Note: the PDK is modified. The flow below ran on ASAP7 with modified .lib files, in which the cells' delays, pin capacitances and power were randomly rescaled. The results are therefore not those of the original ASAP7. The other PDK files (.lef, .gds, wire RC) are unchanged.

<file path="config.mk">
export PLATFORM = asap7
export DESIGN_NAME = sdram_test_master
export DESIGN_NICKNAME = d
export VERILOG_FILES = /design/src/rtl/sdram_test_pkg.sv /design/src/rtl/sdram_test_master_lfsr16.sv /design/src/rtl/sdram_test_master.sv
export SDC_FILE = /design/constraint.sdc
export NUM_CORES = 1
export LEC_CHECK = 0
export ABC_CLOCK_PERIOD_IN_PS = 190
export BC_NLDM_LIB_FILES = /design/modified/asap7sc7p5t_AO_RVT_FF_nldm_211120.lib /design/modified/asap7sc7p5t_INVBUF_RVT_FF_nldm_220122.lib /design/modified/asap7sc7p5t_OA_RVT_FF_nldm_211120.lib /design/modified/asap7sc7p5t_SIMPLE_RVT_FF_nldm_211120.lib /design/modified/asap7sc7p5t_SEQ_RVT_FF_nldm_220123.lib
export BUFFER_PORTS_ARGS = -buffer_cell BUFx4_ASAP7_75t_R
export CORE_UTILIZATION = 41
export CORNER = BC
export CTS_CLUSTER_DIAMETER = 30
export DETAILED_ROUTE_END_ITERATION = 10
export PLACE_DENSITY = 0.71
export SLEW_MARGIN = 40
export SYNTH_ARGS = -nofsm -noshare
export SYNTH_HDL_FRONTEND = slang
export SYNTH_SLANG_ARGS = --single-unit
</file>
<file path="constraint.sdc">
# times in ps, capacitances in fF
create_clock -name clk_clk -period 190 [get_ports clk_clk]
set_input_delay 0 -clock clk_clk [delete_from_list [all_inputs] [get_ports clk_clk]]
set_output_delay 0 -clock clk_clk [all_outputs]
set_load 3 [all_outputs]
</file>
<file path="src/rtl/sdram_test_pkg.sv">
`default_nettype none
// ============================================================================
// Module   : sdram_test_pkg
// Purpose  : Shared state encoding and LFSR helpers for the SDRAM test master.
// Revision : 1.0
// ============================================================================
package sdram_test_pkg;

    typedef enum logic [2:0] {
        ST_IDLE  = 3'd0,
        ST_WRITE = 3'd1,
        ST_READ  = 3'd2,
        ST_DRAIN = 3'd3,
        ST_DONE  = 3'd4
    } state_e;

    // Feedback taps at bits 15, 13, 12 and 10.
    localparam logic [15:0] LFSR_TAPS    = 16'hB400;
    localparam logic [15:0] DEFAULT_SEED = 16'hACE1;

    function automatic logic [15:0] lfsr_step(input logic [15:0] q);
        return {q[14:0], ^(q & LFSR_TAPS)};
    endfunction

    // An all-zero seed would lock the LFSR, so substitute a known-good one.
    function automatic logic [15:0] eff_seed(input logic [15:0] s);
        return (s == 16'h0000) ? DEFAULT_SEED : s;
    endfunction

endpackage
`default_nettype wire

</file>
<file path="src/rtl/sdram_test_master_lfsr16.sv">
`default_nettype none
// ============================================================================
// Module   : lfsr16
// Purpose  : 16-bit Fibonacci LFSR with synchronous load and step enable.
// Revision : 1.0
// ============================================================================
module lfsr16
    import sdram_test_pkg::*;
(
    input  logic        clk_i,
    input  logic        rst_ni,
    input  logic        load_i,
    input  logic [15:0] seed_i,
    input  logic        step_i,
    output logic [15:0] q_o
);

    logic [15:0] q_q;

    always_ff @(posedge clk_i or negedge rst_ni) begin
        if (!rst_ni) begin
            q_q <= '0;
        end else if (load_i) begin
            q_q <= seed_i;
        end else if (step_i) begin
            q_q <= lfsr_step(q_q);
        end
    end

    assign q_o = q_q;

endmodule
`default_nettype wire

</file>
<file path="src/rtl/sdram_test_master.sv">
`default_nettype none
// ============================================================================
// Module   : sdram_test_master
// Purpose  : Avalon-MM SDRAM pattern tester: LFSR fill, pipelined readback, check.
// Revision : 1.0
// ============================================================================
module sdram_test_master
    import sdram_test_pkg::*;
#(
    parameter int unsigned       ADDR_W          = 24,
    parameter int unsigned       DATA_W          = 16,
    parameter logic [ADDR_W-1:0] START_ADDR      = '0,
    parameter logic [ADDR_W-1:0] END_ADDR        = '1,
    parameter logic [15:0]       SEED            = 16'h0001,
    parameter int unsigned       MAX_OUTSTANDING = 8
) (
    input  logic              clk_clk,
    input  logic              reset_reset_n,
    input  logic              start,
    output logic [ADDR_W-1:0] avm_address,
    output logic [1:0]        avm_byteenable_n,
    output logic              avm_chipselect,
    output logic [DATA_W-1:0] avm_writedata,
    output logic              avm_read_n,
    output logic              avm_write_n,
    input  logic [DATA_W-1:0] avm_readdata,
    input  logic              avm_readdatavalid,
    input  logic              avm_waitrequest,
    output logic              busy,
    output logic              done,
    output logic              pass,
    output logic [15:0]       err_cnt,
    output logic [ADDR_W-1:0] first_err_addr,
    output logic              first_err_valid
);

    localparam logic [3:0] MAX_OUT = 4'(MAX_OUTSTANDING);

    state_e            state_q;
    logic              cs_q;
    logic              read_n_q;
    logic              write_n_q;
    logic [ADDR_W-1:0] addr_q;
    logic [ADDR_W-1:0] chk_addr_q;
    logic [3:0]        out_q;
    logic [3:0]        out_d;
    logic [15:0]       err_q;
    logic [ADDR_W-1:0] ferr_addr_q;
    logic              ferr_valid_q;
    logic              busy_q;
    logic              done_q;
    logic              pass_q;

    logic [15:0] gen_q;
    logic [15:0] chk_q;

    logic w_start;
    logic w_wr_acc;
    logic w_rd_acc;
    logic w_rvalid;
    logic w_last;
    logic w_mismatch;

    assign w_start    = start && ((state_q == ST_IDLE) || (state_q == ST_DONE));
    assign w_wr_acc   = cs_q && !write_n_q && !avm_waitrequest;
    assign w_rd_acc   = cs_q && !read_n_q && !avm_waitrequest;
    // A response with nothing outstanding is stray unless it pairs with this cycle's accept.
    assign w_rvalid   = avm_readdatavalid && ((out_q != 4'd0) || w_rd_acc);
    assign w_last     = (addr_q == END_ADDR);
    assign w_mismatch = w_rvalid && (avm_readdata != chk_q);

    always_comb begin
        out_d = out_q;
        if (w_rd_acc && !w_rvalid) begin
            out_d = out_q + 4'd1;
        end else if (!w_rd_acc && w_rvalid) begin
            out_d = out_q - 4'd1;
        end
    end

    lfsr16 u_gen (
        .clk_i  (clk_clk),
        .rst_ni (reset_reset_n),
        .load_i (w_start),
        .seed_i (eff_seed(SEED)),
        .step_i (w_wr_acc),
        .q_o    (gen_q)
    );

    lfsr16 u_chk (
        .clk_i  (clk_clk),
        .rst_ni (reset_reset_n),
        .load_i (w_wr_acc && w_last),
        .seed_i (eff_seed(SEED)),
        .step_i (w_rvalid),
        .q_o    (chk_q)
    );

    always_ff @(posedge clk_clk or negedge reset_reset_n) begin
        if (!reset_reset_n) begin
            state_q      <= ST_IDLE;
            cs_q         <= 1'b0;
            read_n_q     <= 1'b1;
            write_n_q    <= 1'b1;
            addr_q       <= '0;
            chk_addr_q   <= '0;
            out_q        <= '0;
            err_q        <= '0;
            ferr_addr_q  <= '0;
            ferr_valid_q <= 1'b0;
            busy_q       <= 1'b0;
            done_q       <= 1'b0;
            pass_q       <= 1'b0;
        end else begin
            out_q <= out_d;
            if (w_rvalid) begin
                chk_addr_q <= chk_addr_q + 1'b1;
                if (w_mismatch) begin
                    if (err_q != 16'hFFFF) begin
                        err_q <= err_q + 16'd1;
                    end
                    if (!ferr_valid_q) begin
                        ferr_addr_q  <= chk_addr_q;
                        ferr_valid_q <= 1'b1;
                    end
                end
            end

            case (state_q)
                ST_IDLE, ST_DONE: begin
                    if (w_start) begin
                        state_q      <= ST_WRITE;
                        busy_q       <= 1'b1;
                        done_q       <= 1'b0;
                        pass_q       <= 1'b0;
                        err_q        <= '0;
                        ferr_addr_q  <= '0;
                        ferr_valid_q <= 1'b0;
                        cs_q         <= 1'b1;
                        write_n_q    <= 1'b0;
                        addr_q       <= START_ADDR;
                    end
                end
                ST_WRITE: begin
                    if (w_wr_acc) begin
                        if (w_last) begin
                            // Go straight into reading; nothing is outstanding yet.
                            state_q    <= ST_READ;
                            write_n_q  <= 1'b1;
                            read_n_q   <= 1'b0;
                            addr_q     <= START_ADDR;
                            chk_addr_q <= START_ADDR;
                        end else begin
                            addr_q <= addr_q + 1'b1;
                        end
                    end
                end
                ST_READ: begin
                    if (w_rd_acc && w_last) begin
                        state_q  <= ST_DRAIN;
                        read_n_q <= 1'b1;
                        cs_q     <= 1'b0;
                    end else begin
                        if (w_rd_acc) begin
                            addr_q <= addr_q + 1'b1;
                        end
                        // A stalled command stays presented: out_d cannot grow without an accept.
                        read_n_q <= !(out_d < MAX_OUT);
                        cs_q     <= (out_d < MAX_OUT);
                    end
                end
                ST_DRAIN: begin
                    if (out_q == 4'd0) begin
                        state_q <= ST_DONE;
                        busy_q  <= 1'b0;
                        done_q  <= 1'b1;
                        pass_q  <= (err_q == 16'd0);
                    end
                end
                default: state_q <= ST_IDLE;
            endcase
        end
    end

    assign avm_address      = addr_q;
    assign avm_byteenable_n = 2'b00;
    assign avm_chipselect   = cs_q;
    assign avm_writedata    = gen_q;
    assign avm_read_n       = read_n_q;
    assign avm_write_n      = write_n_q;
    assign busy             = busy_q;
    assign done             = done_q;
    assign pass             = pass_q;
    assign err_cnt          = err_q;
    assign first_err_addr   = ferr_addr_q;
    assign first_err_valid  = ferr_valid_q;

endmodule
`default_nettype wire

</file>
<file path="asap7_excerpts/config.mk">
# From asap7/config.mk (excerpt)
# A value set with ?= is a default, which the design's own settings replace.
export DONT_USE_CELLS          = *x1p*_ASAP7* *xp*_ASAP7*
export DONT_USE_CELLS          += SDF* ICG*
export MIN_ROUTING_LAYER       ?= M2
export MIN_CLK_ROUTING_LAYER   ?= M4
export MAX_ROUTING_LAYER       ?= M7
</file>
<file path="asap7_excerpts/tech.lef">
# From asap7/lef/asap7_tech_1x_201209.lef (excerpt)
LAYER M2
  TYPE ROUTING ;
  DIRECTION HORIZONTAL ;
  WIDTH 0.018 ;
  PITCH 0.045 0.036 ;
END M2
LAYER M3
  TYPE ROUTING ;
  DIRECTION VERTICAL ;
  PITCH 0.036 ;
  WIDTH 0.018 ;
END M3
LAYER M4
  TYPE ROUTING ;
  DIRECTION HORIZONTAL ;
  PITCH 0.048 ;
  WIDTH 0.024 ;
END M4
LAYER M5
  TYPE ROUTING ;
  DIRECTION VERTICAL ;
  PITCH 0.048 ;
  WIDTH 0.024 ;
END M5
LAYER M6
  TYPE ROUTING ;
  DIRECTION HORIZONTAL ;
  PITCH 0.064 ;
  WIDTH 0.032 ;
END M6
LAYER M7
  TYPE ROUTING ;
  DIRECTION VERTICAL ;
  PITCH 0.064 ;
  WIDTH 0.032 ;
  TYPE ROUTING ;
  DIRECTION VERTICAL ;
END M7
# From asap7/lef/asap7sc7p5t_28_R_1x_220121a.lef (excerpt)
SITE asap7sc7p5t
  CLASS CORE ;
  SIZE 0.054 BY 0.270 ;
END asap7sc7p5t
</file>
<file path="asap7_excerpts/setRC.tcl">
# From asap7/setRC.tcl (excerpt)
# Resistance in kohm and capacitance in fF, per um of wire. Final timing uses extracted values instead.
set_layer_rc -layer M2 -resistance 4.62311E-02 -capacitance 1.84542E-01
set_layer_rc -layer M3 -resistance 3.63251E-02 -capacitance 1.53955E-01
set_layer_rc -layer M4 -resistance 2.03083E-02 -capacitance 1.89434E-01
set_layer_rc -layer M5 -resistance 1.93005E-02 -capacitance 1.71593E-01
set_layer_rc -layer M6 -resistance 1.18619E-02 -capacitance 1.76146E-01
set_layer_rc -layer M7 -resistance 1.25311E-02 -capacitance 1.47030E-01
set_wire_rc -signal -resistance 3.23151E-02 -capacitance 1.73323E-01
set_wire_rc -clock -resistance 5.13971E-02 -capacitance 1.44549E-01
</file>
<file path="asap7_excerpts/modified/cells.lib">
/* Modified .lib (not the original ASAP7 values) */
/* An excerpt, not the whole library; the values are the modified ones that the flow read. It holds,
   for a selection of cell families, the type with the most total area after synthesis of the first
   run. Some cells of the worst setup path after synthesis of the first run are included. Some of
   that path's arcs have their delay table, with only the index points near the path's slews and
   loads. Where several tables fit an arc's edges, the slowest sets its delay; tables that set no
   delay on this path are left out. Further tables are examples, with their first few index points
   only. All files have the units and conditions of the first. Other cells, attributes and tables
   are omitted. */
/* /design/modified/asap7sc7p5t_AO_RVT_FF_nldm_211120.lib (modified) */
library (asap7sc7p5t_AO_RVT_FF_nldm_211120) {
  delay_model : table_lookup;
  capacitive_load_unit (1,ff);
  leakage_power_unit : "1pW";
  time_unit : "1ps";
  voltage_unit : "1V";
  input_threshold_pct_fall : 50;
  input_threshold_pct_rise : 50;
  nom_voltage : 0.77;
  output_threshold_pct_fall : 50;
  output_threshold_pct_rise : 50;
  slew_lower_threshold_pct_fall : 10;
  slew_lower_threshold_pct_rise : 10;
  slew_upper_threshold_pct_fall : 90;
  slew_upper_threshold_pct_rise : 90;
  lu_table_template (delay_template_7x7_x1) {
    variable_1 : input_net_transition;
    variable_2 : total_output_net_capacitance;
  }
  cell (AO21x1_ASAP7_75t_R) {
    area : 0.08748;
    leakage_power () {
      value : 46.7486;
    }
    pin (Y) {
      direction : output;
      function : "(A1 * A2) + (B)";
      max_capacitance : 46.08;
      timing () {
        related_pin : "A1";
        timing_sense : positive_unate;
        timing_type : combinational;
        cell_rise (delay_template_7x7_x1) {
          index_1 ("5, 10");
          index_2 ("0.72, 1.44, 2.88");
          values ( \
            "11.3211, 13.4096, 17.1504", \
            "12.1272, 14.2191, 17.9549" \
          );
        }
      }
    }
    pin (A1) {
      direction : input;
      capacitance : 0.564207;
    }
    pin (A2) {
      direction : input;
      capacitance : 0.577097;
    }
    pin (B) {
      direction : input;
      capacitance : 0.577361;
    }
  }
}
/* /design/modified/asap7sc7p5t_INVBUF_RVT_FF_nldm_220122.lib (modified) */
library (asap7sc7p5t_INVBUF_RVT_FF_nldm_211120) {
  lu_table_template (delay_template_7x7_x1) {
    variable_1 : input_net_transition;
    variable_2 : total_output_net_capacitance;
  }
  power_lut_template (power_template_7x7_x1) {
    variable_1 : input_transition_time;
    variable_2 : total_output_net_capacitance;
  }
  cell (BUFx2_ASAP7_75t_R) {
    area : 0.0729;
    leakage_power () {
      value : 84.3692;
    }
    pin (Y) {
      direction : output;
      function : "A";
      max_capacitance : 92.16;
      timing () {
        related_pin : "A";
        timing_sense : positive_unate;
        timing_type : combinational;
        cell_rise (delay_template_7x7_x1) {
          index_1 ("5, 10");
          index_2 ("1.44, 2.88");
          values ( \
            "8.59811, 10.1477", \
            "9.63125, 11.1769" \
          );
        }
      }
      internal_power () {
        related_pin : "A";
        rise_power (power_template_7x7_x1) {
          index_1 ("5, 10, 20");
          index_2 ("1.44, 2.88");
          values ( \
            "0.123919, 0.129574", \
            "0.12021, 0.125134", \
            "0.11706, 0.120501" \
          );
        }
      }
    }
    pin (A) {
      direction : input;
      capacitance : 0.588583;
    }
  }
  cell (INVx1_ASAP7_75t_R) {
    area : 0.04374;
    leakage_power () {
      value : 34.247;
    }
    pin (Y) {
      direction : output;
      function : "!A";
      max_capacitance : 46.08;
      timing () {
        related_pin : "A";
        timing_sense : negative_unate;
        timing_type : combinational;
        cell_rise (delay_template_7x7_x1) {
          index_1 ("5, 10");
          index_2 ("0.72, 1.44");
          values ( \
            "4.58177, 6.32393", \
            "5.88563, 7.80744" \
          );
        }
      }
    }
    pin (A) {
      direction : input;
      capacitance : 0.635856;
    }
  }
}
/* /design/modified/asap7sc7p5t_OA_RVT_FF_nldm_211120.lib (modified) */
library (asap7sc7p5t_OA_RVT_FF_nldm_211120) {
  lu_table_template (delay_template_7x7_x1) {
    variable_1 : input_net_transition;
    variable_2 : total_output_net_capacitance;
  }
  power_lut_template (power_template_7x7_x1) {
    variable_1 : input_transition_time;
    variable_2 : total_output_net_capacitance;
  }
  cell (OA211x2_ASAP7_75t_R) {
    area : 0.11664;
    leakage_power () {
      value : 67.0207;
    }
    pin (Y) {
      direction : output;
      function : "(A1 * B * C) + (A2 * B * C)";
      max_capacitance : 92.16;
      timing () {
        related_pin : "C";
        timing_sense : positive_unate;
        timing_type : combinational;
        when : "(A1 * A2 * B)";
        cell_fall (delay_template_7x7_x1) {
          index_1 ("10, 20, 40");
          index_2 ("1.44, 2.88");
          values ( \
            "26.9504, 29.693", \
            "30.0342, 32.7815", \
            "36.7032, 39.4524" \
          );
        }
      }
      internal_power () {
        related_pin : "C";
        when : "(!A1 * A2 * B)";
        rise_power (power_template_7x7_x1) {
          index_1 ("5, 10");
          index_2 ("1.44, 2.88, 5.76");
          values ( \
            "0.142704, 0.146434, 0.152176", \
            "0.141381, 0.144985, 0.150776" \
          );
        }
      }
    }
    pin (A1) {
      direction : input;
      capacitance : 0.443756;
    }
    pin (A2) {
      direction : input;
      capacitance : 0.467744;
    }
    pin (B) {
      direction : input;
      capacitance : 0.358354;
    }
    pin (C) {
      direction : input;
      capacitance : 0.366754;
    }
  }
}
/* /design/modified/asap7sc7p5t_SIMPLE_RVT_FF_nldm_211120.lib (modified) */
library (asap7sc7p5t_SIMPLE_RVT_FF_nldm_250407) {
  lu_table_template (delay_template_7x7) {
    variable_1 : input_net_transition;
    variable_2 : total_output_net_capacitance;
  }
  cell (AND3x1_ASAP7_75t_R) {
    area : 0.08748;
    cell_leakage_power : 36.1101;
    leakage_power () {
      value : 36.1101;
    }
    pin (Y) {
      direction : output;
      function : "(A * B * C)";
      max_capacitance : 46.08;
    }
    pin (A) {
      direction : input;
      capacitance : 0.803586;
    }
    pin (B) {
      direction : input;
      capacitance : 0.75331;
    }
    pin (C) {
      direction : input;
      capacitance : 0.793863;
    }
  }
  cell (AND4x1_ASAP7_75t_R) {
    area : 0.10206;
    pin (Y) {
      direction : output;
      function : "(A * B * C * D)";
      max_capacitance : 46.08;
      timing () {
        related_pin : "D";
        timing_sense : positive_unate;
        timing_type : combinational;
        cell_rise (delay_template_7x7) {
          index_1 ("10, 20, 40");
          index_2 ("2.88, 5.76");
          values ( \
            "18.2134, 23.3363", \
            "18.8453, 23.9706", \
            "19.8135, 24.9901" \
          );
        }
      }
    }
    pin (A) {
      direction : input;
      capacitance : 0.808836;
    }
    pin (B) {
      direction : input;
      capacitance : 0.755047;
    }
    pin (C) {
      direction : input;
      capacitance : 0.752897;
    }
    pin (D) {
      direction : input;
      capacitance : 0.774969;
    }
  }
  cell (NAND2x1_ASAP7_75t_R) {
    area : 0.08748;
    cell_leakage_power : 51.8462;
    leakage_power () {
      value : 51.8462;
    }
    pin (Y) {
      direction : output;
      function : "(!A) + (!B)";
      max_capacitance : 46.08;
      timing () {
        related_pin : "B";
        timing_sense : negative_unate;
        timing_type : combinational;
        cell_rise (delay_template_7x7) {
          index_1 ("10, 20, 40");
          index_2 ("0.72, 1.44");
          values ( \
            "7.64779, 9.71806", \
            "9.84528, 12.5832", \
            "13.0631, 16.6502" \
          );
        }
      }
    }
    pin (A) {
      direction : input;
      capacitance : 1.11135;
    }
    pin (B) {
      direction : input;
      capacitance : 1.11297;
    }
  }
  cell (NOR2x2_ASAP7_75t_R) {
    area : 0.1458;
    pin (Y) {
      direction : output;
      function : "(!A * !B)";
      max_capacitance : 92.16;
      timing () {
        related_pin : "B";
        timing_sense : negative_unate;
        timing_type : combinational;
        cell_fall (delay_template_7x7) {
          index_1 ("10, 20");
          index_2 ("5.76, 11.52");
          values ( \
            "11.6949, 17.9814", \
            "14.4871, 20.8647" \
          );
        }
      }
    }
    pin (A) {
      direction : input;
      capacitance : 2.06614;
    }
    pin (B) {
      direction : input;
      capacitance : 2.18205;
    }
  }
  cell (NOR3x1_ASAP7_75t_R) {
    area : 0.16038;
    cell_leakage_power : 48.4867;
    leakage_power () {
      value : 48.4867;
    }
    pin (Y) {
      direction : output;
      function : "(!A * !B * !C)";
      max_capacitance : 46.08;
    }
    pin (A) {
      direction : input;
      capacitance : 1.40653;
    }
    pin (B) {
      direction : input;
      capacitance : 1.36856;
    }
    pin (C) {
      direction : input;
      capacitance : 1.33006;
    }
  }
  cell (OR3x1_ASAP7_75t_R) {
    area : 0.08748;
    cell_leakage_power : 57.5173;
    leakage_power () {
      value : 57.5173;
    }
    pin (Y) {
      direction : output;
      function : "(A) + (B) + (C)";
      max_capacitance : 46.08;
      timing () {
        related_pin : "A";
        timing_sense : positive_unate;
        timing_type : combinational;
        cell_rise (delay_template_7x7) {
          index_1 ("5, 10, 20");
          index_2 ("0.72, 1.44");
          values ( \
            "6.29088, 7.60164", \
            "7.17709, 8.4895", \
            "8.38757, 9.71888" \
          );
        }
      }
    }
    pin (A) {
      direction : input;
      capacitance : 0.719065;
    }
    pin (B) {
      direction : input;
      capacitance : 0.674506;
    }
    pin (C) {
      direction : input;
      capacitance : 0.710895;
    }
  }
  cell (TIEHIx1_ASAP7_75t_R) {
    area : 0.04374;
    cell_leakage_power : 0.873494;
    leakage_power () {
      value : 0.873494;
    }
    pin (H) {
      direction : output;
      function : "1";
    }
  }
  cell (XNOR2x2_ASAP7_75t_R) {
    area : 0.16038;
    cell_leakage_power : 168.258;
    leakage_power () {
      value : 168.258;
    }
    pin (Y) {
      direction : output;
      function : "(A * B) + (!A * !B)";
      max_capacitance : 92.16;
      timing () {
        related_pin : "A";
        timing_sense : non_unate;
        timing_type : combinational;
        cell_rise (delay_template_7x7) {
          index_1 ("5, 10");
          index_2 ("1.44, 2.88, 5.76");
          values ( \
            "18.6618, 20.7024, 24.3662", \
            "19.7016, 21.7472, 25.4072" \
          );
        }
      }
    }
    pin (A) {
      direction : input;
      capacitance : 1.04977;
    }
    pin (B) {
      direction : input;
      capacitance : 0.98391;
    }
  }
}
/* /design/modified/asap7sc7p5t_SEQ_RVT_FF_nldm_220123.lib (modified) */
library (asap7sc7p5t_SEQ_RVT_FF_nldm_220123) {
  lu_table_template (delay_template_7x7) {
    variable_1 : input_net_transition;
    variable_2 : total_output_net_capacitance;
  }
  power_lut_template (passive_power_template_7x1) {
    variable_1 : input_transition_time;
  }
  cell (DFFASRHQNx1_ASAP7_75t_R) {
    area : 0.37908;
    leakage_power () {
      value : 95.3355;
    }
    pin (QN) {
      direction : output;
      function : "IQN";
      max_capacitance : 46.08;
      timing () {
        related_pin : "CLK";
        timing_sense : non_unate;
        timing_type : rising_edge;
        cell_rise (delay_template_7x7) {
          index_1 ("5, 10");
          index_2 ("2.88, 5.76");
          values ( \
            "32.4138, 39.1884", \
            "33.4834, 40.2566" \
          );
        }
      }
    }
    pin (CLK) {
      direction : input;
      capacitance : 0.447805;
      internal_power () {
        when : "(!D * !RESETN * !SETN * !QN)";
        rise_power (passive_power_template_7x1) {
          index_1 ("5, 10");
          values ( \
            "0.297705, 0.293397" \
          );
        }
      }
    }
    pin (D) {
      direction : input;
      capacitance : 0.554852;
    }
    pin (RESETN) {
      direction : input;
      capacitance : 0.714589;
    }
    pin (SETN) {
      direction : input;
      capacitance : 1.03637;
    }
    ff (IQN,IQNN) {
      clear : "!SETN";
      clocked_on : "CLK";
      next_state : "!D";
      preset : "!RESETN";
    }
  }
}
</file>
Results with the modified .lib:
Yosys cells after proc, flatten, opt, wreduce, memory -nomap -nowiden
Cells that the tools add are included.
{"block": "op_classes", "n_addsub": 5, "muxes": 53, "mul": 0, "eq_ne": 14, "n_bitwise": 0, "n_reduce_logical": 39, "magnitude_cmp": 1, "shifts": 0, "div_mod_pow": 0}
{"cell": "24-bit 2-to-1 mux", "count": 14}
{"cell": "16-bit 2-to-1 mux", "count": 9}
{"cell": "24-bit case mux with 3 select lines", "count": 1}
{"cell": "24-bit by 1-bit adder with 24-bit output, second input constant", "count": 2}
{"cell": "16-bit XOR reduction", "count": 2}
{"cell": "24-bit equality test, second input constant", "count": 1}
{"cell": "16-bit by 1-bit adder with 16-bit output, second input constant", "count": 1}
{"cell": "16-bit zero test", "count": 1}
{"cell": "16-bit inequality test", "count": 1}
{"cell": "16-bit inequality test, second input constant", "count": 1}
{"cell": "1-bit 2-to-1 mux", "count": 15}
{"cell": "3-bit 2-to-1 mux", "count": 5}
{"cell": "2-bit inequality test, second input constant", "count": 6}
{"cell": "1-bit case mux with 2 select lines", "count": 6}
{"cell": "3-bit case mux with 4 select lines", "count": 1}
{"cell": "2-bit nonzero test", "count": 6}
{"cell": "1-bit logical AND", "count": 11}
{"cell": "5-bit AND reduction", "count": 2}
{"cell": "4-bit 2-to-1 mux", "count": 2}
{"cell": "3-bit by 2-bit equality test with 1-bit output, second input constant", "count": 2}
{"cell": "1-bit zero test", "count": 6}
{"cell": "3-bit AND reduction", "count": 2}
{"cell": "4-bit by 1-bit adder with 4-bit output, second input constant", "count": 1}
{"cell": "4-bit zero test", "count": 1}
{"cell": "12 further kinds", "count": 13}
{"block": "totals", "n_memories": 0, "ff_bits": 134, "mem_bits_ro": 0, "word_cells": 127, "latchBits": 0, "ram_bits": 0, "in_bits": 21}

Longest topological paths before layout
Gate-level depths: netlist of the first run.
{"block": "logic_depth", "word_depth": 12, "ltp_mapped": 9}

By module
Synthesis of the first run repeated with hierarchy kept, for this count alone.
{"block": "hier_totals", "cells_unflattened": 801, "area_unflattened_um2": 113.505}
{"mod": "sdram_test_master", "seq_area_each_um2": 38.666, "area_per_inst_um2": 87.261, "cells_each": 621, "instances": 1}
{"mod": "lfsr16", "seq_area_each_um2": 6.065, "area_per_inst_um2": 13.122, "cells_each": 90, "instances": 2}

Worst setup path before layout of the first run
Ideal clock, no wire load.
{"block": "synth_path", "path_type": "flip-flop to flip-flop", "start": "register out_q[0]", "end": "register ferr_addr_q[15] (netlist: first_err_addr[15])", "arrival_ps": 182.4, "path_stages_with_launch": 10, "t_required_ps": 179.9, "path_slack_ps": -2.5, "synth_period_minus_slack_ps": 192.5, "setup_ps": 10.1, "cell_sequence": "DFFASRHQNx1 AND4x1 OA21x2 NOR2x2 OA211x2 BUFx2 BUFx3 NAND2x1 OA211x2 BUFx2"}
{"block": "synth_via", "elab_chain_len": 8}
{"element": "start: declaration", "line_no": "sdram_test_master.sv:45", "source": "logic [3:0] out_q;"}
{"element": "start signal: assignment", "line_no": "sdram_test_master.sv:115", "source": "out_q <= out_d;"}
{"element": "4-bit nonzero test *", "line_no": "sdram_test_master.sv:68", "source": "assign w_rvalid = avm_readdatavalid && ((out_q != 4'd0) || w_rd_acc);"}
{"element": "1-bit logical OR *", "line_no": "sdram_test_master.sv:68"}
{"element": "1-bit logical AND *", "line_no": "sdram_test_master.sv:68"}
{"element": "1-bit logical AND", "line_no": "sdram_test_master.sv:70", "source": "assign w_mismatch = w_rvalid && (avm_readdata != chk_q);"}
{"element": "24-bit 2-to-1 mux", "line_no": "sdram_test_master.sv:118", "source": "if (w_mismatch) begin"}
{"element": "24-bit 2-to-1 mux *", "line_no": "sdram_test_master.sv:116", "source": "if (w_rvalid) begin"}
{"element": "24-bit 2-to-1 mux", "line_no": "sdram_test_master.sv:131", "source": "if (w_start) begin"}
{"element": "24-bit 2-to-1 mux *", "line_no": "sdram_test_master.sv:129", "source": "case (state_q)"}
{"element": "end signal: assignment", "line_no": "sdram_test_master.sv:123", "source": "ferr_addr_q <= chk_addr_q;"}
{"element": "end: declaration", "line_no": "sdram_test_master.sv:48", "source": "logic [ADDR_W-1:0] ferr_addr_q;"}
Every way passes the cells marked *; elsewhere a longest branch is shown, timed or not.
A chain may end at the register's enable or synchronous reset.

Final worst setup path of the first run
{"block": "layout_path", "start": "register u_chk.q_q[10] (netlist: u_chk.q_o[10])", "end": "register ferr_addr_q[9] (netlist: first_err_addr[9])"}
{"block": "layout_via", "elab_chain_len": 6}
{"element": "start: declaration", "line_no": "sdram_test_master_lfsr16.sv:18", "source": "logic [15:0] q_q;"}
{"element": "start signal: assignment", "line_no": "sdram_test_master_lfsr16.sv:24", "source": "q_q <= seed_i;"}
{"element": "start signal: assignment", "line_no": "sdram_test_master_lfsr16.sv:26", "source": "q_q <= lfsr_step(q_q);"}
{"element": "16-bit inequality test *", "line_no": "sdram_test_master.sv:70"}
{"element": "1-bit logical AND *", "line_no": "sdram_test_master.sv:70"}
{"element": "24-bit 2-to-1 mux *", "line_no": "sdram_test_master.sv:118"}
{"element": "24-bit 2-to-1 mux *", "line_no": "sdram_test_master.sv:116"}
{"element": "24-bit 2-to-1 mux", "line_no": "sdram_test_master.sv:131"}
{"element": "24-bit 2-to-1 mux *", "line_no": "sdram_test_master.sv:129"}
Marks and branches as above.

Use of the excerpt's cells after synthesis of the first run
{"cell_type": "DFFASRHQNx1", "count": 134, "total_area_um2": 50.797}
{"cell_type": "OA211x2", "count": 71, "total_area_um2": 8.281}
{"cell_type": "BUFx2", "count": 93, "total_area_um2": 6.780}
{"cell_type": "NAND2x1", "count": 58, "total_area_um2": 5.074}
{"cell_type": "INVx1", "count": 115, "total_area_um2": 5.030}
{"cell_type": "XNOR2x2", "count": 29, "total_area_um2": 4.651}
{"cell_type": "AO21x1", "count": 45, "total_area_um2": 3.937}
{"cell_type": "AND3x1", "count": 37, "total_area_um2": 3.237}
{"cell_type": "OR3x1", "count": 35, "total_area_um2": 3.062}
{"cell_type": "NOR3x1", "count": 9, "total_area_um2": 1.443}
{"cell_type": "AND4x1", "count": 4, "total_area_um2": 0.408}
{"cell_type": "NOR2x2", "count": 1, "total_area_um2": 0.146}
{"cell_type": "TIEHIx1", "count": 1, "total_area_um2": 0.044}
{"cell_type": "types not in the excerpt (23)", "count": 156, "total_area_um2": 17.088}
{"cell_type": "all cells", "count": 788, "total_area_um2": 109.977}

Cell delays on the worst setup path before layout of the first run
Ideal clock, no wire load.
{"block": "synth_launch", "path_type": "flip-flop to flip-flop", "launch_clock_arrival_ps": 0.0}
{"cell_type": "DFFASRHQNx1", "arc": "CLK->QN", "edges": "rise->rise", "input_transition_ps": 0.0, "fanout": 5, "load_cap_fF": 3.86, "cell_delay_ps": 33.6, "out_arrival_ps": 33.6}
{"cell_type": "AND4x1", "arc": "D->Y", "edges": "rise->rise", "input_transition_ps": 23.1, "fanout": 4, "load_cap_fF": 2.99, "cell_delay_ps": 19.2, "out_arrival_ps": 52.8}
{"cell_type": "OA21x2", "arc": "B->Y", "edges": "rise->rise", "input_transition_ps": 14.5, "fanout": 4, "load_cap_fF": 4.79, "cell_delay_ps": 22.0, "out_arrival_ps": 74.8}
{"cell_type": "NOR2x2", "arc": "B->Y", "edges": "rise->fall", "input_transition_ps": 17.3, "fanout": 10, "load_cap_fF": 9.12, "cell_delay_ps": 17.4, "out_arrival_ps": 92.3}
{"cell_type": "OA211x2", "arc": "C->Y", "edges": "fall->fall", "input_transition_ps": 26.3, "fanout": 1, "load_cap_fF": 0.59, "cell_delay_ps": 30.5, "out_arrival_ps": 122.8}
{"cell_type": "BUFx2", "arc": "A->Y", "edges": "fall->fall", "input_transition_ps": 8.6, "fanout": 3, "load_cap_fF": 2.77, "cell_delay_ps": 11.1, "out_arrival_ps": 133.9}
{"cell_type": "BUFx3", "arc": "A->Y", "edges": "fall->fall", "input_transition_ps": 6.8, "fanout": 10, "load_cap_fF": 11.13, "cell_delay_ps": 14.4, "out_arrival_ps": 148.4}
{"cell_type": "NAND2x1", "arc": "B->Y", "edges": "fall->rise", "input_transition_ps": 14.3, "fanout": 1, "load_cap_fF": 0.36, "cell_delay_ps": 7.4, "out_arrival_ps": 155.8}
{"cell_type": "OA211x2", "arc": "B->Y", "edges": "rise->rise", "input_transition_ps": 11.7, "fanout": 1, "load_cap_fF": 0.59, "cell_delay_ps": 18.5, "out_arrival_ps": 174.3}
{"cell_type": "BUFx2", "arc": "A->Y", "edges": "rise->rise", "input_transition_ps": 7.2, "fanout": 1, "load_cap_fF": 0.55, "cell_delay_ps": 8.1, "out_arrival_ps": 182.4}
{"block": "synth_path_end", "arrival_ps": 182.4, "t_required_ps": 179.9, "path_slack_ps": -2.5}

Results with the modified .lib:
==> summary.md, run 1 <==
| Metric | Value |
|---|---|
| Outcome | `finished clean` |
| Diode count | `0` |
| Nets@finish | `1026` |
| Flops & latches, synth | `134` |
| R2R Path Start | `u_chk.q_o[10]$_DFFE_PN0P_` |
| Post-synthesis adder-cell area fraction | `0%` |
| Maximum vdd drop | `10900 uV` |
| Die ar. | `338 sq um` |
| Core Util, Final | `50.4%` |
| Crit. Startpoint | `u_chk.q_o[10]$_DFFE_PN0P_` |
| Synth cell types | `36` |
| Area contributors post-synth | `DFFASRHQNx1 (46%), OA211x2 (7.5%), BUFx2 (6.2%), NAND2x1 (4.6%), INVx1 (4.6%)` |
| Post-route DRC | `0` |
| Final setup TNS | `0 ps` |
| Main combinational cell family by area after synthesis | `simple AND/OR/NAND/NOR gates` |
| Drt pass-1 iters | `4` |
| Largest buffer count on any clock path | `2` |
| Final setup violation count | `0` |
| Post-Place Cells | `1094` |
| Power Density | `32000 nW/um^2` |
| Slew HR | `60.4%` |
| Post-synth top area share | `46.2%` |
| Skew-Pair Late Insertion Delay | `43 ps` |
| Max Slew Vio Count | `0` |
| Fmax | `5360 MHz` |
| Hold Slack | `2.52 ps` |
| Post-DRT Antenna Nets | `0` |
| Mapped Cells | `788` |
| Core footprint | `264 sq um` |
| Synth area leader | `DFFASRHQNx1` |
| Sequential area share after synthesis | `46.2%` |
| HP Start | `avm_readdatavalid` |
| Post-synth top flop | `DFFASRHQNx1` |
| PortBufs | `107` |
| CP arrival | `215 ps` |
| DIE HEIGHT | `18.4 um` |
| Buf/Inv on CP | `1` |
| Final min period | `187 ps` |
| Final Wtd Congestion | `0.539` |
| Area growth syn-to-layout | `21.0%` |
| TritonCTS Buffers | `17` |
| Simple-Gate Fraction of Synth Area | `19.3%` |
| Post-CTS sizing | `0` |
| Hold Violations, Final | `0` |
| Critical Path Max Stage Delay | `33 ps` |
| Via Count | `7754` |
| Width of the chip | `18.4 um` |
| Crit Path Category | `register to register` |
| Fraction of layout cells with a size suffix above 1 | `35.2%` |
| Routed wire per std cell | `1.94 um` |
| Compound-Gate Fraction of Synth Area | `17.4%` |
| Clk root buf | `BUFx4` |
| Max Clock Skew | `5.64 ps` |
| Crit-path cells | `XNOR2x2 -> OR4x1 -> OR5x1 -> OA211x2 -> BUFx6f -> NAND2x1 -> OA211x2` |
| Leak | `54.3 nW` |
| Family with the most delay on the worst path | `simple AND/OR/NAND/NOR gates` |
| CP Capture Type | `register` |
| Max_cap viols | `0` |
| Critical Path RT | `218 ps` |
| CP max-delay cell | `DFFASRHQNx1` |
| Syn Std Cell Area | `110 sq um` |
| Syn Area/Cell | `0.140 sq um` |
| Iteration-0 DRC Markers | `217` |
| Worst-Margin Slew | `127 ps` |
| H-Tree Depth | `4` |
| CP Launch Type | `register` |
| GRT Total Usage | `7.96%` |
| Final period util | `98.2%` |
| Fin cells | `1137` |
| Post-synthesis xor/xnor area fraction | `5.10%` |
| Vias in the first global route | `7029` |
| Worst path most repeated cell | `OA211x2` |
| Ports | `110` |
| Initial Util | `41.6%` |
| DR vias/cell | `6.82` |
| First-pass GRT wire length | `3530 um` |
| Total power | `4.25 mW` |
| CP max FO | `13` |
| CTS tree | `done` |
| Async SR Flop Fraction | `100%` |
| Pin count of the biggest net entering global routing | `47` |
| HPWL Detailed | `1620 um` |
| Final wirelength | `2210 um` |
| Clock-pin slew on the worst setup and hold paths | `9 ps` |
| Hold Crit Class | `input pin to register` |
| Num rows | `60` |
| Clk sinks | `134` |
| Total congestion overflow | `0` |
| Yosys synthesis warning count | `1` |
routing by layer:
metal	global-route usage [%]	up-vias	wire, um
M2	18.1	4401	829
M7	0	-	0
M1	-	2880	-
M6	0	0	0
M5	1.93	0	55
M4	2.26	78	161
M3	16.6	395	1160
tightest hold or removal path, delay by kind of cell:
| family | cells | cell delay [ps] |
|---|---|---|
| AO/OA/AOI/OAI | 1 | 15 |
| XOR/XNOR | 1 | 16 |
| buffers and inverters | 2 | 18 |
through the flow:
step | cell area, sq um | setup WS (ps)
final | 133 | 3.37
after detailed placement | 127 | 9.09
after CTS | 133 | 6.13
after global routing | 133 | -0.0322
after global placement | 127 | 11.9
after floorplan | 116 | 0.200
timing repair:
action,4_1_cts,5_1_grt
setup endpoints to repair,0,7
setup buffers,0,2
hold buffers,9,0
hold endpoints to repair,91,0
synth_stat cells (6+ instances only):
| library cell | instances |
|---|---|
| OA211x2 | 71 |
| AOI21x1 | 14 |
| AND2x2 | 18 |
| OR3x1 | 35 |
| INVx1 | 115 |
| AO21x1 | 45 |
| OAI21x1 | 17 |
| OR2x2 | 12 |
| NOR3x1 | 9 |
| XNOR2x2 | 29 |
| NAND2x1 | 58 |
| BUFx6f | 6 |
| OR4x1 | 22 |
| OA21x2 | 17 |
| DFFASRHQNx1 | 134 |
| AND3x1 | 37 |
| XOR2x2 | 6 |
| BUFx2 | 93 |
| OR5x1 | 6 |
| NOR2x1 | 13 |
cell usage in the layout (no fill, tap or decap), types with 3 or more instances in the layout:
| master | netlist | routed |
|---|---|---|
| AND2x2 | 18 | 18 |
| AND3x1 | 37 | 37 |
| AND4x1 | 4 | 4 |
| AND5x1 | 4 | 4 |
| AO21x1 | 45 | 45 |
| AO32x1 | 3 | 3 |
| AOI211x1 | 3 | 3 |
| AOI21x1 | 14 | 14 |
| BUFx10 | 0 | 16 |
| BUFx2 | 93 | 10 |
| BUFx3 | 3 | 46 |
| BUFx4 | 0 | 108 |
| BUFx6f | 6 | 7 |
| DFFASRHQNx1 | 134 | 134 |
| INVx1 | 115 | 115 |
| INVx3 | 0 | 3 |
| INVx4 | 0 | 4 |
| NAND2x1 | 58 | 58 |
| NOR2x1 | 13 | 13 |
| NOR3x1 | 9 | 9 |
| OA211x2 | 71 | 71 |
| OA21x2 | 17 | 17 |
| OAI21x1 | 17 | 17 |
| OR2x2 | 12 | 12 |
| OR3x1 | 35 | 35 |
| OR4x1 | 22 | 22 |
| OR5x1 | 6 | 6 |
| TIEHIx1 | 1 | 134 |
| XNOR2x2 | 29 | 29 |
| XOR2x2 | 6 | 6 |
registers in the layout, summed over array words and instances (netlist names):
name	flops
u_chk.q_o	16
err_cnt	16
busy	1
chk_addr_q	24
avm_write_n	1
state_q	3
out_q	4
avm_address	24
avm_read_n	1
done	1
pass	1
first_err_addr	24
avm_chipselect	1
first_err_valid	1
u_gen.q_o	16
path summary, 6_finish.rpt:
| check | endpoint | slack (ps) | cells after the start |
|---|---|---|---|
| worst max-delay path | first_err_addr[9]$_DFF_PN0_ | 3 | 7 |
| worst min-delay path | out_q[1]$_DFFE_PN0P_ | 3 | 4 |
| worst max register to register | first_err_addr[9]$_DFF_PN0_ | 3 | 7 |
| worst min register to register | busy$_DFFE_PN0P_ | 29 | 1 |
| max in group asynchronous | avm_read_n$_DFFE_PN1P_ | 122 | 6 |
| min in group asynchronous | chk_addr_q[23]$_DFF_PN0_ | 3 | 6 |
where the power goes:
part / switching [mW] / total, mW / leakage [nW] / internal, mW
sequential: 0.244 / 1.51 / 7.61 / 1.27
combinational: 1.08 / 1.89 / 41.6 / 0.814
clock: 0.433 / 0.845 / 5.08 / 0.412
total: 1.76 / 4.25 / 54.3 / 2.50
cell type report:
type	count	area (sq um)
clock inverters	7	0.569
inverters	117	5.15
well taps	120	3.50
clock buffers	24	5.00
multi-input cells	433	46.0
flip-flops and latches	134	50.8
repair buffers	166	16.1
fillers	1379	131
tie cells	136	5.95
cell families after synthesis:
family | after synthesis
buffers and inverters | 219
XOR/XNOR | 35
other | 2
flip-flops | 134
AO/OA/AOI/OAI | 174
AND/OR/NAND/NOR | 224
Power figures use the tool's default switching activity.
==> run 2, diff against run 1 <==
--- a/config.mk
+++ b/config.mk
@@ -5,11 +5,13 @@
 export SDC_FILE = /design/constraint.sdc
 export NUM_CORES = 1
 export LEC_CHECK = 0
+export ABC_AREA = 1
 export ABC_CLOCK_PERIOD_IN_PS = 190
 export BC_NLDM_LIB_FILES = /design/modified/asap7sc7p5t_AO_RVT_FF_nldm_211120.lib /design/modified/asap7sc7p5t_INVBUF_RVT_FF_nldm_220122.lib /design/modified/asap7sc7p5t_OA_RVT_FF_nldm_211120.lib /design/modified/asap7sc7p5t_SIMPLE_RVT_FF_nldm_211120.lib /design/modified/asap7sc7p5t_SEQ_RVT_FF_nldm_220123.lib
 export BUFFER_PORTS_ARGS = -buffer_cell BUFx4_ASAP7_75t_R
 export CORE_UTILIZATION = 41
 export CORNER = BC
+export CTS_BUF_LIST = BUFx4_ASAP7_75t_R
 export CTS_CLUSTER_DIAMETER = 30
 export DETAILED_ROUTE_END_ITERATION = 10
 export PLACE_DENSITY = 0.71
Results with the modified .lib:
==> summary.md, run 2 <==
| Metric | Value |
|---|---|
| Outcome | `finished clean` |
| Compound-Gate Fraction of Synth Area | `19.6%` |
| Num rows | `62` |
| Skew-Pair Late Insertion Delay | `38 ps` |
| Largest buffer count on any clock path | `2` |
| Buf/Inv on CP | `4` |
| Worst path most repeated cell | `INVx1` |
| M2 Usage GRT | `18.7%` |
| Main combinational cell family by area after synthesis | `simple AND/OR/NAND/NOR gates` |
| DR vias/cell | `6.61` |
| CP max-delay cell | `DFFASRHQNx1` |
| Crit-path cells | `INVx1 -> AND3x1 -> INVx1 -> NAND2x1 -> OA21x2 -> BUFx3 -> AND3x1 -> INVx1 -> OAI21x1` |
| Most common cell after layout, fill and taps aside | `INVx1` |
| Post-DRT Antenna Nets | `0` |
| CP Launch Type | `register` |
| Hold Violations, Final | `0` |
| Post-CTS sizing | `0` |
| CP Capture Type | `register` |
| Final setup TNS | `0 ps` |
| Post-route DRC | `0` |
| Routed wire per std cell | `1.79 um` |
| Power Density | `25000 nW/um^2` |
| Syn Std Cell Area | `118 sq um` |
| Iteration-0 DRC Markers | `161` |
| CP arrival | `203 ps` |
| Width of the chip | `19.0 um` |
| Area growth syn-to-layout | `20.6%` |
| Max Slew Vio Count | `0` |
| Synth cell types | `34` |
| Post-synth top flop | `DFFASRHQNx1` |
| DR WL M3 | `1140 um` |
| Leak | `55.7 nW` |
| Critical Path RT | `218 ps` |
| Clk sinks | `134` |
| Post-synth top area share | `43.0%` |
| Yosys synthesis warning count | `1` |
| Worst-Margin Slew | `106 ps` |
| Critical path depth | `9` |
| Diode count | `0` |
| Via Count | `8498` |
| Fraction of layout cells with a size suffix above 1 | `26.0%` |
| Core footprint | `283 sq um` |
| Post-synthesis adder-cell area fraction | `0%` |
| Cell with the most instances after synthesis | `INVx1` |
| Post-Place Cells | `1241` |
| Worst R2R Path Depth | `9` |
| Mapped Cells | `892` |
| Max_cap viols | `0` |
| Slew HR | `66.9%` |
| Final wirelength | `2300 um` |
| M3 usage | `15.7%` |
| Final min period | `175 ps` |
| DIE HEIGHT | `19.0 um` |
| Initial Util | `41.8%` |
| Synth area leader | `DFFASRHQNx1` |
| Top cells by count, synth | `INVx1 (153), DFFASRHQNx1 (134), AND3x1 (92), OAI21x1 (78), AO21x1 (70)` |
| Final period util | `91.9%` |
| Async SR Flop Fraction | `100%` |
| Flops & latches, synth | `134` |
| Hold Crit Class | `input pin to async pin` |
| Post-synthesis xor/xnor area fraction | `5.85%` |
| Final setup violation count | `0` |
| Maximum vdd drop | `10500 uV` |
| PortBufs | `107` |
| Postcts setup bufs | `0` |
| Vias in the first global route | `7748` |
| Die ar. | `360 sq um` |
| Most frequent cells in the layout | `INVx1 (153), DFFASRHQNx1 (134), TIEHIx1 (134)` |
| First-pass GRT wire length | `3730 um` |
| Sequential area share after synthesis | `43.0%` |
| Simple-Gate Fraction of Synth Area | `23.1%` |
| CP max FO | `22` |
| Fin cells | `1285` |
| H-Tree Depth | `4` |
| Total congestion overflow | `0` |
| Pin count of the biggest net entering global routing | `70` |
| Ports | `110` |
| Family with the most delay on the worst path | `buffers and inverters` |
| Clock-pin slew on the worst setup and hold paths | `14 ps` |
| Max Clock Skew | `4.93 ps` |
| Most Used Layer, Global Route | `M2` |
| TritonCTS Buffers | `17` |
| Nets@finish | `1169` |
| GRT Total Usage | `7.84%` |
| HPWL Detailed | `1680 um` |
| Final Wtd Congestion | `0.532` |
| Clk root buf | `BUFx4` |
| Fmax | `5730 MHz` |
| Drt pass-1 iters | `4` |
| Syn Area/Cell | `0.132 sq um` |
| Routed wl M4 | `197 um` |
| Fillers | `1494` |
| Crit Path Category | `register to register` |
| GR Util M4 | `2.20%` |
| RSZ-0062 raised after global routing | `no` |
| Critical Path Max Stage Delay | `38 ps` |
| Area contributors post-synth | `DFFASRHQNx1 (43%), OAI21x1 (7.7%), AND3x1 (6.8%), XOR2x2 (5.7%), INVx1 (5.7%)` |
| CTS tree | `done` |
| Post-route M2 wirelength | `917 um` |
run 2: worst paths after layout:
kind,from,end,slack [ps]
setup / recovery,state_q[0]$_DFFE_PN0P_,avm_address[2]$_DFFE_PN0P_,15
hold / removal,reset_reset_n,avm_read_n$_DFFE_PN1P_,6
setup reg to reg,state_q[0]$_DFFE_PN0P_,avm_address[2]$_DFFE_PN0P_,15
hold reg to reg,chk_addr_q[5]$_DFF_PN0_,chk_addr_q[5]$_DFF_PN0_,31
max in group asynchronous,reset_reset_n,err_cnt[0]$_DFF_PN0_,126
min in group clk_clk,avm_waitrequest,state_q[1]$_DFFE_PN0P_,7
run 2: logic make-up after synthesis:
logic type / Yosys count
AOI/OAI and AO/OA: 216
xor gates and xnor gates: 43
buffers and inverters: 197
DFF: 134
other: 2
and+or+nand+nor: 300
run 2: stage by stage:
stage                     hold slack (ps)  total power [mW]  utilization (%)  worst slack [ps]  cell area, sq um
after floorplan                     -18.1              2.64                -              28.7               124
after global placement               26.6              2.99             48.7              22.9               138
after detailed placement             20.8              3.01             48.7              19.7               138
after CTS                            4.73              3.57             50.1              18.5               142
after global routing                 5.55              3.70             50.4              9.37               142
final                                6.48              3.56             50.4              15.3               142
run 2: final cells by class:
cell class	instances	area [sq um]	area share (%)
inverter	160	7.12	4.99
clock buffer	18	1.84	1.29
tie	136	5.95	4.18
tap	124	3.62	2.54
timing repair buffer	140	14.4	10.1
multi-input combinational	559	57.4	40.3
clock inverter	14	1.37	0.962
sequential	134	50.8	35.7
run 2: repair_timing:
| action | 4_1_cts | 5_1_grt |
|---|---|---|
| hold buffers | 10 | 0 |
| hold endpoints to repair | 74 | 0 |
| endpoints found under the setup margin | 0 | 0 |
run 2: per-layer routing:
layer | vias up | share of wire [%]
M3 | 425 | 49
M6 | 0 | 0
M5 | 2 | 2.1
M4 | 66 | 8.6
M7 | - | 0
M1 | 3262 | -
M2 | 4743 | 40
run 2: power breakdown:
| group | total (mW) | switching, mW | internal (mW) |
|---|---|---|---|
| clock | 0.557 | 0.410 | 0.147 |
| combinational | 1.87 | 1.25 | 0.615 |
| sequential | 1.13 | 0.171 | 0.963 |
| total | 3.56 | 1.83 | 1.72 |
run 2: worst min-delay path: cells and delay by family:
family | cells | cell delay [ps]
buffers and inverters | 6 | 53
==> run 3, diff against run 2 <==
--- a/config.mk
+++ b/config.mk
@@ -9,12 +9,12 @@
 export ABC_CLOCK_PERIOD_IN_PS = 190
 export BC_NLDM_LIB_FILES = /design/modified/asap7sc7p5t_AO_RVT_FF_nldm_211120.lib /design/modified/asap7sc7p5t_INVBUF_RVT_FF_nldm_220122.lib /design/modified/asap7sc7p5t_OA_RVT_FF_nldm_211120.lib /design/modified/asap7sc7p5t_SIMPLE_RVT_FF_nldm_211120.lib /design/modified/asap7sc7p5t_SEQ_RVT_FF_nldm_220123.lib
 export BUFFER_PORTS_ARGS = -buffer_cell BUFx4_ASAP7_75t_R
-export CORE_UTILIZATION = 41
+export CORE_UTILIZATION = 55
 export CORNER = BC
 export CTS_BUF_LIST = BUFx4_ASAP7_75t_R
 export CTS_CLUSTER_DIAMETER = 30
 export DETAILED_ROUTE_END_ITERATION = 10
-export PLACE_DENSITY = 0.71
+export PLACE_DENSITY = 0.87
 export SLEW_MARGIN = 40
 export SYNTH_ARGS = -nofsm -noshare
 export SYNTH_HDL_FRONTEND = slang
Results with the modified .lib:
==> summary.md, run 3 (same netlist as run 2, synthesis figures left out) <==
| Metric | Value |
|---|---|
| Outcome | `finished, violations left` |
| Failing checks | `negative hold slack` |
| Max Slew Vio Count | `0` |
| TritonCTS Buffers | `17` |
| Clk root buf | `BUFx4` |
| Post-Place Cells | `1224` |
| Core Util, Final | `67.4%` |
| Leak | `54.6 nW` |
| Via Count | `8533` |
| Hold Crit Class | `input pin to async pin` |
| FF+latch area | `50.8 sq um` |
| H-Tree Depth | `4` |
| CP Capture Type | `register` |
| Final min period | `177 ps` |
| Maximum vdd drop | `10000 uV` |
| Fraction of layout cells with a size suffix above 1 | `25.4%` |
| Most common cell after layout, fill and taps aside | `INVx1` |
| GRT Total Usage | `9.77%` |
| Vias in the first global route | `7879` |
| Area of the multi-input gates | `57.4 sq um` |
| Post-DRT Antenna Nets | `0` |
| DIE HEIGHT | `16.7 um` |
| Skew-Pair Late Insertion Delay | `36 ps` |
| Worst-Margin Slew | `110 ps` |
| Clock-pin slew on the worst setup and hold paths | `11 ps` |
| Area growth syn-to-layout | `19.1%` |
| Postcts setup bufs | `0` |
| Clk sinks | `134` |
| Initial Util | `56.6%` |
| Final period util | `93.4%` |
| Routed wl M4 | `244 um` |
| Diode count | `0` |
| Post-route DRC | `0` |
| Fillers | `1093` |
| Core footprint | `209 sq um` |
| Nets@finish | `1165` |
| First-pass GRT wire length | `3640 um` |
| CP arrival | `203 ps` |
| Hold Slack | `-4.21 ps` |
| Final Wtd Congestion | `0.573` |
| Pin count of the biggest net entering global routing | `55` |
| Die ar. | `277 sq um` |
| PortBufs | `107` |
| Final setup violation count | `0` |
| Iteration-0 DRC Markers | `160` |
| Total congestion overflow | `0` |
| Crit Path Category | `register to register` |
| Fmax | `5630 MHz` |
| DR WL M3 | `1140 um` |
| Power Density | `24900 nW/um^2` |
| Hold Violations, Final | `5` |
| Most frequent cells in the layout | `INVx1 (156), DFFASRHQNx1 (134), TIEHIx1 (134)` |
| CP max FO | `8` |
| CP Launch Type | `register` |
| Max_cap viols | `0` |
| Final wirelength | `2210 um` |
| RSZ-0062 raised after global routing | `no` |
| Fin cells | `1262` |
| Final setup TNS | `0 ps` |
| DR vias/cell | `6.76` |
| HPWL Detailed | `1690 um` |
| Post-CTS sizing | `0` |
| Largest buffer count on any clock path | `2` |
| Max Clock Skew | `3.10 ps` |
| Slew HR | `65.7%` |
| Post-route M2 wirelength | `776 um` |
| Setup slack, reg-to-reg | `13 ps` |
| Drt pass-1 iters | `4` |
| CTS tree | `done` |
| Routed wire per std cell | `1.75 um` |
| Width of the chip | `16.7 um` |
| Critical Path RT | `216 ps` |
| Total power | `3.50 mW` |
| Num rows | `53` |
| Ports | `110` |
[run 3: report_power, final]
group / total, mW / switching, mW / internal, mW / leakage, nW
clock: 0.505 / 0.361 / 0.144 / 1.88
sequential: 1.14 / 0.173 / 0.964 / 7.13
combinational: 1.86 / 1.25 / 0.614 / 45.6
[run 3: final cells by class]
class	instances	area share, %
well taps	106	2.20
clock inverters	12	0.539
clock buffers	19	1.38
tie cells	136	4.23
repair buffers	136	9.70
multi-input cells	559	40.8
flip-flops and latches	134	36.1
inverters	160	5.06
[run 3: through the flow]
| step | setup WS, ps | hold WS [ps] | instance area, sq um |
|---|---|---|---|
| global route | 5.07 | 0.0740 | 141 |
| floorplan | 28.7 | -18.1 | 124 |
| finish | 12.5 | -4.21 | 141 |
| CTS | 13.9 | 0.686 | 141 |
| detailed placement | 16.1 | 11.9 | 137 |
| global placement | 20.2 | 11.7 | 137 |
[run 3: what timing repair did]
item | in CTS | in global routing
hold buffers | 7 | 0
endpoints found under the hold margin | 49 | 0
setup endpoints to repair | 0 | 0
[run 3: path summary, 6_finish.rpt]
path                                             from                         end  cells after the start
min reg2reg                    avm_read_n$_DFFE_PN1P_      avm_read_n$_DFFE_PN1P_                      1
max                        avm_chipselect$_DFFE_PN0P_        err_cnt[6]$_DFF_PN0_                      9
min in group clk_clk                            start  avm_chipselect$_DFFE_PN0P_                      4
min                                     reset_reset_n     chk_addr_q[5]$_DFF_PN0_                      5
max in group asynchronous               reset_reset_n     avm_write_n$_DFFE_PN1P_                      5
max reg2reg                avm_chipselect$_DFFE_PN0P_        err_cnt[6]$_DFF_PN0_                      9
[run 3: critical path: stages (launching register included)]
cell and delay (ps):
DFFASRHQNx1 33, INVx3 8, AND3x4 14, INVx2 6, AOI21x1 25, INVx2 13
AOI21x1 26, NAND2x1 18, OAI21x1 11, AND2x2 9
[run 3: metal layers]
| metal | up-vias | share of wire (%) | GRT usage, % |
|---|---|---|---|
| M5 | 0 | 1.9 | 1.94 |
| M7 | - | 0 | 0 |
| M4 | 70 | 11 | 2.58 |
| M2 | 4629 | 35 | 22.9 |
| M3 | 580 | 52 | 20.3 |
| M6 | 0 | 0 | 0 |
| M1 | 3254 | - | - |
